[src/rtl/writeback_unit_if.sv]
// Handshake and register-bank bundle for the writeback unit: two result
// producers (load path, ALU path) in, one register-bank write port out.
interface writeback_unit_if #(
    parameter int DEPTH = 4
);
    localparam int CW = $clog2(DEPTH) + 1;

    logic          mem_valid;
    logic [4:0]    mem_dest;
    logic [31:0]   mem_data;
    logic          mem_ready;
    logic          alu_valid;
    logic [4:0]    alu_dest;
    logic [31:0]   alu_data;
    logic          alu_ready;
    logic [4:0]    WriteRegister;
    logic [31:0]   WriteData;
    logic          RegWrite;
    logic [31:0]   busy_mask;
    logic [CW-1:0] count;
    logic          full;
    logic          empty;

    modport slave (
        input  mem_valid, mem_dest, mem_data,
        input  alu_valid, alu_dest, alu_data,
        output mem_ready, alu_ready,
        output WriteRegister, WriteData, RegWrite,
        output busy_mask, count, full, empty
    );

    modport master (
        output mem_valid, mem_dest, mem_data,
        output alu_valid, alu_dest, alu_data,
        input  mem_ready, alu_ready,
        input  WriteRegister, WriteData, RegWrite,
        input  busy_mask, count, full, empty
    );
endinterface

[src/rtl/writeback_unit.sv]
// Writeback unit: merges load and ALU results into a small FIFO and drains it
// to the register bank with a two-cycle setup/strobe write protocol.
module writeback_unit #(
    parameter int DEPTH = 4
) (
    input  logic              clk,
    input  logic              reset,
    writeback_unit_if.slave   bus
);
    localparam int AW = $clog2(DEPTH);
    localparam int CW = AW + 1;
    localparam logic [CW-1:0] DEPTH_C = CW'(DEPTH);

    typedef enum logic [1:0] {IDLE, SETUP, STROBE} state_t;

    state_t        state_q;
    logic [4:0]    dest_q [DEPTH];
    logic [31:0]   data_q [DEPTH];
    logic [AW-1:0] wr_ptr_q;
    logic [AW-1:0] rd_ptr_q;
    logic [CW-1:0] count_q;
    logic [CW-1:0] count_d;
    logic [4:0]    wreg_q;
    logic [31:0]   wdata_q;
    logic          regwrite_q;

    logic          full;
    logic          empty;
    logic          accept_mem;
    logic          accept_alu;
    logic [4:0]    in_dest;
    logic [31:0]   in_data;
    logic          push;
    logic          pop;
    logic [31:0]   busy_mask;

    assign full  = (count_q == DEPTH_C);
    assign empty = (count_q == '0);

    // Load path wins when both producers offer in the same cycle.
    assign accept_mem = bus.mem_valid && !full;
    assign accept_alu = bus.alu_valid && !full && !bus.mem_valid;
    assign in_dest    = accept_mem ? bus.mem_dest : bus.alu_dest;
    assign in_data    = accept_mem ? bus.mem_data : bus.alu_data;

    // Writes to r0 are acknowledged but dropped here.
    assign push = (accept_mem || accept_alu) && (in_dest != 5'd0);
    assign pop  = !empty && ((state_q == IDLE) || (state_q == STROBE));

    always_comb begin
        count_d = count_q;
        if (push && !pop) begin
            count_d = count_q + 1'b1;
        end else if (!push && pop) begin
            count_d = count_q - 1'b1;
        end
    end

    always_ff @(posedge clk or posedge reset) begin
        if (reset) begin
            wr_ptr_q <= '0;
            rd_ptr_q <= '0;
            count_q  <= '0;
        end else begin
            if (push) wr_ptr_q <= wr_ptr_q + 1'b1;
            if (pop)  rd_ptr_q <= rd_ptr_q + 1'b1;
            count_q <= count_d;
        end
    end

    always_ff @(posedge clk) begin
        if (push) begin
            dest_q[wr_ptr_q] <= in_dest;
            data_q[wr_ptr_q] <= in_data;
        end
    end

    always_ff @(posedge clk or posedge reset) begin
        if (reset) begin
            state_q    <= IDLE;
            wreg_q     <= '0;
            wdata_q    <= '0;
            regwrite_q <= 1'b0;
        end else begin
            case (state_q)
                IDLE: begin
                    regwrite_q <= 1'b0;
                    if (pop) begin
                        wreg_q  <= dest_q[rd_ptr_q];
                        wdata_q <= data_q[rd_ptr_q];
                        state_q <= SETUP;
                    end
                end
                SETUP: begin
                    regwrite_q <= 1'b1;
                    state_q    <= STROBE;
                end
                STROBE: begin
                    regwrite_q <= 1'b0;
                    if (pop) begin
                        wreg_q  <= dest_q[rd_ptr_q];
                        wdata_q <= data_q[rd_ptr_q];
                        state_q <= SETUP;
                    end else begin
                        state_q <= IDLE;
                    end
                end
                default: begin
                    regwrite_q <= 1'b0;
                    state_q    <= IDLE;
                end
            endcase
        end
    end

    // A slot is live when its distance from the read pointer is below count.
    always_comb begin
        busy_mask = '0;
        for (int i = 0; i < DEPTH; i++) begin
            if ({1'b0, AW'(AW'(i) - rd_ptr_q)} < count_q) begin
                busy_mask[dest_q[i]] = 1'b1;
            end
        end
        if (state_q != IDLE) begin
            busy_mask[wreg_q] = 1'b1;
        end
    end

    assign bus.mem_ready     = !full;
    assign bus.alu_ready     = !full && !bus.mem_valid;
    assign bus.WriteRegister = wreg_q;
    assign bus.WriteData     = wdata_q;
    assign bus.RegWrite      = regwrite_q;
    assign bus.busy_mask     = busy_mask;
    assign bus.count         = count_q;
    assign bus.full          = full;
    assign bus.empty         = empty;
endmodule

[src/flat_wrapper.sv]
// flat-port wrapper written by rule: the top's interface ports become plain ports
module writeback_unit_flat 
#(
    parameter int DEPTH = 4
)
  (clk, reset, bus_mem_valid, bus_mem_dest, bus_mem_data, bus_alu_valid, bus_alu_dest, bus_alu_data, bus_mem_ready, bus_alu_ready, bus_WriteRegister, bus_WriteData, bus_RegWrite, bus_busy_mask, bus_count, bus_full, bus_empty);
  writeback_unit_if #(.DEPTH(DEPTH)) bus_i ();
  input  logic clk;
  input  logic reset;
  input wire logic [$bits(bus_i.mem_valid)-1:0] bus_mem_valid;
  input wire logic [$bits(bus_i.mem_dest)-1:0] bus_mem_dest;
  input wire logic [$bits(bus_i.mem_data)-1:0] bus_mem_data;
  input wire logic [$bits(bus_i.alu_valid)-1:0] bus_alu_valid;
  input wire logic [$bits(bus_i.alu_dest)-1:0] bus_alu_dest;
  input wire logic [$bits(bus_i.alu_data)-1:0] bus_alu_data;
  output wire logic [$bits(bus_i.mem_ready)-1:0] bus_mem_ready;
  output wire logic [$bits(bus_i.alu_ready)-1:0] bus_alu_ready;
  output wire logic [$bits(bus_i.WriteRegister)-1:0] bus_WriteRegister;
  output wire logic [$bits(bus_i.WriteData)-1:0] bus_WriteData;
  output wire logic [$bits(bus_i.RegWrite)-1:0] bus_RegWrite;
  output wire logic [$bits(bus_i.busy_mask)-1:0] bus_busy_mask;
  output wire logic [$bits(bus_i.count)-1:0] bus_count;
  output wire logic [$bits(bus_i.full)-1:0] bus_full;
  output wire logic [$bits(bus_i.empty)-1:0] bus_empty;
  assign bus_i.mem_valid = bus_mem_valid;
  assign bus_i.mem_dest = bus_mem_dest;
  assign bus_i.mem_data = bus_mem_data;
  assign bus_i.alu_valid = bus_alu_valid;
  assign bus_i.alu_dest = bus_alu_dest;
  assign bus_i.alu_data = bus_alu_data;
  assign bus_mem_ready = bus_i.mem_ready;
  assign bus_alu_ready = bus_i.alu_ready;
  assign bus_WriteRegister = bus_i.WriteRegister;
  assign bus_WriteData = bus_i.WriteData;
  assign bus_RegWrite = bus_i.RegWrite;
  assign bus_busy_mask = bus_i.busy_mask;
  assign bus_count = bus_i.count;
  assign bus_full = bus_i.full;
  assign bus_empty = bus_i.empty;
  writeback_unit #(.DEPTH(DEPTH)) u_core (.clk(clk), .reset(reset), .bus(bus_i));
endmodule
[config.mk]
export PLATFORM = asap7
export DESIGN_NAME = writeback_unit_flat
export DESIGN_NICKNAME = d
export VERILOG_FILES = /design/src/rtl/writeback_unit_if.sv /design/src/rtl/writeback_unit.sv /design/src/flat_wrapper.sv
export SDC_FILE = /design/constraint.sdc
export NUM_CORES = 1
export LEC_CHECK = 0
export ABC_AREA = 1
export BUFFER_PORTS_ARGS = -buffer_cell BUFx2_ASAP7_75t_R
export CELL_PAD_IN_SITES_DETAIL_PLACEMENT = 0
export CELL_PAD_IN_SITES_GLOBAL_PLACEMENT = 1
export CORE_ASPECT_RATIO = 0.9
export CORE_MARGIN = 3
export CORE_UTILIZATION = 45
export CORNER = TC
export CTS_CLUSTER_DIAMETER = 30
export DETAILED_ROUTE_END_ITERATION = 8
export PLACE_DENSITY = 0.75
export RECOVER_POWER = 50
export SLEW_MARGIN = 20
export SYNTH_ARGS = -nofsm -noshare
export SYNTH_HDL_FRONTEND = slang
export SYNTH_SLANG_ARGS = --single-unit
[constraint.sdc]
# times in ps, capacitances in fF
create_clock -name clk -period 725 [get_ports clk]
set_input_delay 72.5 -clock clk [delete_from_list [all_inputs] [get_ports clk]]
set_output_delay 72.5 -clock clk [all_outputs]
set_load 2 [all_outputs]
; Word-level counts from Yosys, hierarchy flattened
; Memories as Yosys holds them, arrays and structs flattened. A register that Yosys moved wholly into a read port is not among the register bits.
; Index checks and enable logic that the tools add are counted.
[classes]
n_lt_le_gt_ge = 14
bitwise = 4
add_sub_neg = 8
n_reduce_logical = 27
eq_ne = 4
muxes = 25
[op_table]
columns = op, count
row1 = $mux 32, 6
row2 = $or 32x32->32, 4
row3 = $lt 5x6->1 const B, 5
row4 = $demux 1 s5, 5
row5 = $ge 5x1->1 const B, 5
row6 = $logic_and 1x1->1, 13
row7 = $lt 2x3->1, 4
row8 = $mux 1, 9
row9 = $mux 3, 2
row10 = $pmux 2 s3, 1
row11 = $logic_not 1->1, 5
row12 = $mux 5, 1
row13 = $reduce_bool 5->1, 1
row14 = $add 2x1->2 const B, 2
row15 = $reduce_bool 2->1, 2
row16 = $sub 1x2->2 const A, 2
row17 = $sub 2x2->2 const A, 2
row18 = $add 3x1->3 const B, 1
row19 = $eq 3x3->1 const B, 1
row20 = $logic_not 3->1, 1
row21 = $sub 3x1->3 const B, 1
row22 = $eq 2x1->1 const B, 1
row23 = $eq 2x2->1 const B, 1
row24 = $logic_not 2->1, 1
row25 = other kinds (5), 6
[totals]
mem_bits_rw = 148
memories = 2
out_inout_bits = 77
in_bits = 78
word_cells = 89
register_bits = 10
[mem_list]
columns = name, words, width, rd, rd_clocked_by_memory_dff, wr, line_no
row1 = u_core.data_q, 4, 32, 1, 1, 1, writeback_unit.sv:18  ; logic [31:0] data_q [DEPTH];
row2 = u_core.dest_q, 4, 5, 5, 1, 1, writeback_unit.sv:17  ; logic [4:0] dest_q [DEPTH];

; Logic depth before layout (Yosys ltp)
; Gate-level depths: netlist of the first run.
; An unclocked memory read counts as a cell.
[logic_depth]
word_depth = 14
depth_mapped = 15
depth_no_buf = 12

; Least setup slack after synthesis of the first run
; No wires, ideal clock.
[synth_path]
kind = input port to flip-flop
from = input port bus_mem_valid
to = memory u_core.dest_q[1][3]
arrival_ps = 417.9
n_path_buf = 4
stages = 12
t_required_ps = 703.8
slack_ps = 285.9
setup_time_ps = 21.2
cell_sequence = BUFx2 > OAI21x1 > BUFx3 > AOI21x1 > NAND2x1 > OAI21x1 > NOR2x2 > NAND2x2 > BUFx6f > BUFx12f > NAND2x2 > OAI21x1
[synth_via]
elab_chain_cells = 6
word_cells_on_any_way = 9
cone_classes = mux (3) / reduce/logical (6)
[synth_lines]
columns = item, line_no
row1 = start: declaration, flat_wrapper.sv:10  ; input wire logic [$bits(bus_i.mem_valid)-1:0] bus_mem_valid;
row2 = $logic_and 1x1->1 / $logic_not 1->1 (equally long branches), "writeback_unit.sv:41, writeback_unit.sv:42"
row3 = $mux 5 / $logic_and 1x1->1 (equally long branches), "writeback_unit.sv:43, writeback_unit.sv:42"
row4 = $reduce_bool 5->1 / $logic_or 1x1->1 (equally long branches), writeback_unit.sv:47  ; assign push = (accept_mem || accept_alu) && (in_dest != 5'd0);
row5 = $logic_and 1x1->1, writeback_unit.sv:47
row6 = $mux 1, writeback_unit.sv:72  ; if (push) begin
row7 = $mux 1 (not written as such), writeback_unit.sv:73  ; dest_q[wr_ptr_q] <= in_dest;
row8 = end: declaration, writeback_unit.sv:17
; Parallel ways exist; a longest one is shown, timed or not.

; Worst setup path in the final report of the first run
[layout_path]
from = register u_core.count_q[1], in the netlist u_core.bus.count[1]
to = memory u_core.data_q[3][12]
[layout_via]
elab_chain_cells = 8
word_cells_on_any_way = 12
cone_classes = eq/ne (1) / mux (4) / reduce/logical (7)
[layout_lines]
columns = item, line_no
row1 = start: declaration, writeback_unit.sv:21  ; logic [CW-1:0] count_q;
row2 = start signal: assignment, writeback_unit.sv:67  ; count_q <= count_d;
row3 = $eq 3x3->1 *, writeback_unit.sv:37  ; assign full = (count_q == DEPTH_C);
row4 = $logic_not 1->1 *, "writeback_unit.sv:41, writeback_unit.sv:42"
row5 = "$logic_and 1x1->1, on equally long branches", "writeback_unit.sv:41, writeback_unit.sv:42"
row6 = $mux 5 / $logic_and 1x1->1 (equally long branches), "writeback_unit.sv:43, writeback_unit.sv:42"
row7 = $reduce_bool 5->1 / $logic_or 1x1->1 (equally long branches), writeback_unit.sv:47
row8 = $logic_and 1x1->1, writeback_unit.sv:47
row9 = $mux 1, writeback_unit.sv:72
row10 = $mux 1 (not written as such), writeback_unit.sv:74  ; data_q[wr_ptr_q] <= in_data;
row11 = end: declaration, writeback_unit.sv:18
; Mark *: on every way between the ends. The rest lies on a longest branch, timed or not.

==> results.toml, run 1 <==
[clock_network]
clkLatencyLatePin_ps = 86
cts.path.max_buffers = 2
cts.sinks = 195
cts-htree-levels = 4
post_cts_resized = 0
tritoncts = "done"
clock-root-buffer = "BUFx4"
cts_post_setup_buffers_inserted = 0
cts.reportedPaths.clkPinSlew_ps = 18
hold_buffers = 0
cts_inserted_buffers = 17

[placed_design]
place.gp.congestion = 0.558
portBuffers = 154
dp_hpwl_um = 3000

[die]
fp.dieW_um = 26.5
core-area_um2 = 370
die-area_um2 = 648
boundaryPins = 155
rows = 67
die-height_um = 24.5
floorplan.initialDensity_pct = 46.0

[detailed_routing]
remaining_drc_errors = 0
drtPass1Iterations = 4
route.final.wire_length_um = 4010
avgRoutedWirePerCell_um = 2.47
via_total_after_detailed_routing = 11900
drt.antenna.violating_nets = 0
routed_via_density = 7.33
m3RoutedLength_um = 1710
m4_length_um = 411
drt_iter0_drc = 205
detail_route.wirelength.m2_um = 1700

[critical_path]
cp_num_buf_inv = 3
worstPathCellList = "NAND2x1 -> OAI21x1 -> INVx3 -> BUFx2 -> AO21x1 -> OAI21x1 -> NOR2x2 -> NAND2x2 -> BUFx10 -> NAND2x1 -> OAI21x1"
timing.critical_path.mode_cell = "OAI21x1"
cp_slowest_cell = "DFFASRHQNx1"
worstSetupPathType = "flip-flop to flip-flop"
cp-end-kind = "flip-flop"
crit_family = "simple AND/OR/NAND/NOR gates"
worst-path-max-fanout = 44
cp.arrival_ps = 695
rrSetupSlack_ps = 97
critical_path.max_stage_delay_ps = 87
required_ps = 792
worstSetupStartpointType = "flip-flop"

[yosys]
synth.yosys.seq_area_share_pct = 35.8
synthesis.area_um2 = 170
post_synth_inst_count = 1319
ys_ff_latch = 195
ys.warnings.count = 1
post_synth.cell_area_avg_um2 = 0.129
yosysUniqueCellTypes = 36

[timing]
final_hold_violation_count = 0
setup_viol = 0
report.final.slew_viol_count = 0
min_period_over_period_pct = 86.6
whs_ps = 23.1
highest_clock_rate_mhz = 1590
totalNegativeSetupSlack_ps = 0
layout_min_cycle_time_ps = 628
worst_pin_slew_ps = 272
fin_worst_skew_ps = 6.18
grt_setup_unrepaired = "no"
max_slew_headroom_pct = 15.1

[power_and_ir_drop]
power_frac_clock_pct = 12.9
switchingPower_mw = 0.985
power.combinational.fraction_pct = 56.1
power_per_cell_area_nw_per_um2 = 11800
total_power_mw = 2.21
p_leak_nw = 144
seq_power_share_pct = 31.0
intPower_mw = 1.23
swShare_pct = 44.5
vdd.ir_drop.worst_mv = 3.20

[min_path]
worst_hold_check_path_type = "input port to flip-flop"

[global_route]
largest_net_degree_at_the_start_of_global_routing = 57
grt_pass1_wl_um = 5950
gr-usage-all-layers_pct = 7.27
globalRouteOverflowTotal = 0
number_of_global_route_vias_before_repair = 10600

[status]
status = "completed"

[finish]
total_nets_final = 1553
final_layout_size_suffix_gt1_share_pct = 26.6
n_antenna_cell = 0
finalCoreUtilization_pct = 50.6
area_growth_syn_to_fin_pct = 9.95

[job]
max_cap_violations = 0
## layer usage
metal / up-vias / share of wire, % / track usage, %
M2: 6557 / 42 / 17.6
M7: - / 0 / 0
M1: 4613 / - / -
M3: 612 / 43 / 12.8
M4: 110 / 10 / 2.76
M6: 0 / 0 / 0
M5: 0 / 4.7 / 2.41
## cell usage in the layout (no fill, tap or decap), types with 3 or more instances in the layout
master	Yosys	layout
AND2x2	54	54
AND3x1	42	42
AO21x1	106	106
AO221x1	7	7
AO22x1	15	15
AOI211x1	7	7
AOI21x1	53	53
AOI221x1	18	18
AOI22x1	33	33
BUFx10	0	20
BUFx2	52	163
BUFx24	0	3
BUFx3	6	7
DFFASRHQNx1	47	47
DFFHQNx1	148	148
INVx1	191	191
NAND2x1	137	139
NAND2x2	55	53
NAND3x1	14	14
NOR2x1	54	54
NOR3x1	3	3
OA21x2	64	64
OA22x2	8	8
OAI21x1	152	152
OR3x1	11	11
TIEHIx1	1	47
XOR2x2	6	6
## flip-flops by register name, summed over array words and instances, names as in the netlist
register	cells
u_core.bus.RegWrite	1
u_core.bus.WriteData	32
u_core.bus.WriteRegister	5
u_core.bus.count	3
u_core.data_q	128
u_core.dest_q	20
u_core.rd_ptr_q	2
u_core.state_q	2
u_core.wr_ptr_q	2
## cell type report
type,count,area [um^2]
Fill cell,1996,183
Multi-Input combinational cell,847,92.1
Sequential cell,195,61.0
Timing Repair Buffer,173,13.0
Inverter,194,8.54
Clock buffer,24,5.32
Tap cell,134,3.91
Tie cell,47,2.06
Clock inverter,8,1.25
## path summary, 6_finish.rpt
check,from,to,cells after the start
setup / recovery,u_core.bus.count[1],u_core.data_q[3][12],11
hold / removal,bus_mem_data[12],u_core.data_q[0][12],3
max in group asynchronous,reset,u_core.bus.WriteData[31],5
hold reg to reg,u_core.bus.WriteData[29],u_core.bus.WriteData[29],1
min in group asynchronous,reset,u_core.bus.WriteData[18],3
setup reg to reg,u_core.bus.count[1],u_core.data_q[3][12],11
## power by group through the flow
stage	Clock [mW]	Sequential, mW	Combinational (mW)
global placement	0	0.698	1.24
detailed placement	0	0.700	1.25
global route	0.297	0.693	1.31
finish	0.285	0.685	1.24
CTS	0.288	0.687	1.25
floorplan	0	0.676	1.12
## cells by family after synthesis
family / after synthesis / synth area share (%)
AO/OA/AOI/OAI: 464 / 31.5
AND/OR/NAND/NOR: 377 / 22.1
buffers and inverters: 276 / 10.0
flip-flops: 195 / 35.8
XOR/XNOR: 6 / 0.565
other: 1 / 0.0257
## metrics by stage
stage	cells	instance area (um^2)	worst slack, ps
6_report	1622	187	97.3
5_1_grt	1622	187	69.7
4_1_cts	1619	187	117
3_5_place_dp	1587	181	142
3_3_place_gp	1587	181	151
2_1_floorplan	1365	172	286
## cell usage after synthesis, drive strengths merged
cell | n | area share, %
XOR2 | 6 | 0.57
AO22 | 15 | 1.2
OR4 | 2 | 0.12
AO221 | 7 | 0.60
TIEHI | 1 | 0.026
AOI22 | 33 | 2.8
AO32 | 1 | 0.068
OAI21 | 152 | 10
INV | 194 | 5.0
OR3 | 11 | 0.57
AND4 | 2 | 0.12
DFFASRHQN | 47 | 10
BUF | 82 | 5.0
NAND3 | 14 | 1.3
NAND2 | 192 | 12
NOR3 | 3 | 0.28
AND2 | 54 | 2.8
AOI211 | 7 | 0.72
AOI21 | 53 | 3.6
OR2 | 1 | 0.051
AOI221 | 18 | 2.2
OA22 | 8 | 0.68
AO21 | 106 | 5.4
AND3 | 42 | 2.2
NOR2 | 56 | 2.9
DFFHQN | 148 | 25
OA21 | 64 | 3.8
## worst min-delay path: stages
cell     delay, ps
BUFx2           16
AOI21x1         23
OAI21x1         11
Power figures use the tool's default switching activity.
==> inputs of run 2 (changes only) <==
==> constraint.sdc (replaced) <==
# times in ps, capacitances in fF
create_clock -name clk -period 731 [get_ports clk]
set_input_delay 73.1 -clock clk [delete_from_list [all_inputs] [get_ports clk]]
set_output_delay 73.1 -clock clk [all_outputs]
set_load 2 [all_outputs]
==> results.toml, run 2 (synthesis results as in run 1) <==
[global_route]
grt_pass1_wl_um = 6080
largest_net_degree_at_the_start_of_global_routing = 75
gr-usage-all-layers_pct = 7.41
globalRouteOverflowTotal = 0
number_of_global_route_vias_before_repair = 10600

[min_path]
worst_hold_check_path_type = "input port to flip-flop"
holdCritStartpoint = "bus_mem_data[21]"
hold-path-cell-count = 3
hold_critical_path_endpoint = "u_core.data_q[0][21]"

[power_and_ir_drop]
vdd.ir_drop.worst_mv = 3.64
power_per_cell_area_nw_per_um2 = 11800
p_leak_nw = 144

[timing]
report.final.slew_viol_count = 44
layout_min_cycle_time_ps = 657
max_slew_headroom_pct = -30.9
fin_worst_skew_ps = 6.28
worst_pin_slew_ps = 419
setup_viol = 0
grt_setup_unrepaired = "no"
min_period_over_period_pct = 89.9
final_hold_violation_count = 0
whs_ps = 22.4
totalNegativeSetupSlack_ps = 0
layout_setup_ws_ps = 73.9
highest_clock_rate_mhz = 1520

[finish]
filler_cell_count = 2031
final_layout_size_suffix_gt1_share_pct = 26.6
finalNonFillerCells = 1619
largest_reg_flops = 128
layout.cell_area.non_filler_um2 = 187
total_nets_final = 1550
n_antenna_cell = 0
area_growth_syn_to_fin_pct = 9.53
mostFrequentLayoutCells = "190 x INVx1, 160 x BUFx2, 152 x OAI21x1"
final_common_cell = "INVx1"
largest_register = "u_core.data_q"

[detailed_routing]
remaining_drc_errors = 0
avgRoutedWirePerCell_um = 2.51
m3RoutedLength_um = 1740
routed_via_density = 7.36
drt.antenna.violating_nets = 0
drtPass1Iterations = 5
drt_iter0_drc = 207
detail_route.wirelength.m2_um = 1730
route.final.wire_length_um = 4060
via_total_after_detailed_routing = 11900
m4_length_um = 397

[critical_path]
rrSetupSlack_ps = 74
worstReg2RegStart = "u_core.bus.count[0]"
cp-end-kind = "flip-flop"
worst-path-max-fanout = 39
rr_worst_depth = 11
capture_point_of_the_worst_reg_to_reg_path = "u_core.data_q[1][25]"
cp.arrival_ps = 732
required_ps = 806
worstSetupStartpointType = "flip-flop"
worstSetupPathType = "flip-flop to flip-flop"

[clock_network]
cts-htree-levels = 4
cts.sinks = 195
hold_buffers = 0
clock-root-buffer = "BUFx4"
cts_inserted_buffers = 17
tritoncts = "done"
post_cts_resized = 0
clkLatencyLatePin_ps = 87
cts.path.max_buffers = 2
cts_post_setup_buffers_inserted = 0
cts.reportedPaths.clkPinSlew_ps = 20

[placed_design]
place.gp.congestion = 0.556
placed_cells = 1587
dp_hpwl_um = 2990
place_worst_setup_slack_ps = 141
portBuffers = 154
dpl_cell_area_um2 = 181

[job]
max_cap_violations = 0

[die]
rows = 67
die-height_um = 24.5
boundaryPins = 155
core-area_um2 = 370
floorplan.initialDensity_pct = 46.0
die-area_um2 = 648
fp.dieW_um = 26.5

[status]
status = "complete, but fails checks"
violations_in_the_final_reports = "slew limit"
==> run 2: cell count changes in the layout (fill, tap and decap cells not counted), sizes merged <==
| cell | previous run | this run |
|---|---|---|
| CKINVDC | 2 | 0 |
| BUF | 197 | 194 |
| INV | 200 | 202 |
==> run 2: worst max-delay path by stage <==
stage	to	cells past startpoint	start	slack [ps]
5_1_grt	u_core.data_q[1][25]	11	u_core.bus.count[0]	50
3_5_place_dp	u_core.data_q[1][25]	11	u_core.bus.count[1]	141
2_1_floorplan	u_core.dest_q[1][3]	12	bus_mem_valid	291
4_1_cts	bus_busy_mask[24]	8	u_core.rd_ptr_q[1]	124
3_3_place_gp	u_core.data_q[1][26]	11	u_core.bus.count[1]	147
6_report	u_core.data_q[1][25]	11	u_core.bus.count[0]	74
==> run 2: worst max-delay path, stage by stage, from the launching register on <==
cell and delay [ps]:
DFFASRHQNx1 87, NAND2x1 44, OAI21x1 54, INVx3 19, BUFx2 90, AO21x1 45
OAI21x1 42, NOR2x2 59, NAND2x2 48, BUFx6f 51, NAND2x1 40, OAI21x1 16
==> run 2: cell type report <==
class	instances	area, um^2	share of cell area [%]
flip-flops and latches	195	61.0	32.7
tie cells	47	2.06	1.10
clock buffers	24	5.28	2.83
repair buffers	170	12.9	6.92
clock inverters	8	0.656	0.352
inverters	194	8.56	4.59
well taps	134	3.91	2.09
multi-input cells	847	92.2	49.4
==> run 2: routing by layer <==
layer	up-vias	share of wire (%)	track usage, %
M7	-	0	0
M6	0	0	0
M5	0	4.5	2.28
M4	111	9.8	2.58
M3	608	43	13.2
M2	6584	43	18.2
M1	4607	-	-
==> run 2: where the power goes <==
| part | switching, mW | internal [mW] | total (mW) |
|---|---|---|---|
| Combinational | 0.770 | 0.470 | 1.24 |
| Clock | 0.118 | 0.157 | 0.274 |
| Sequential | 0.0867 | 0.593 | 0.680 |
| Total | 0.974 | 1.22 | 2.19 |
==> run 2: metrics by stage <==
| stage | total power, mW | utilization [%] |
|---|---|---|
| 4_1_cts | 2.21 | 50.4 |
| 2_1_floorplan | 1.78 | - |
| 3_5_place_dp | 1.94 | 48.8 |
| 3_3_place_gp | 1.93 | 48.8 |
| 6_report | 2.19 | 50.4 |
| 5_1_grt | 2.28 | 50.4 |
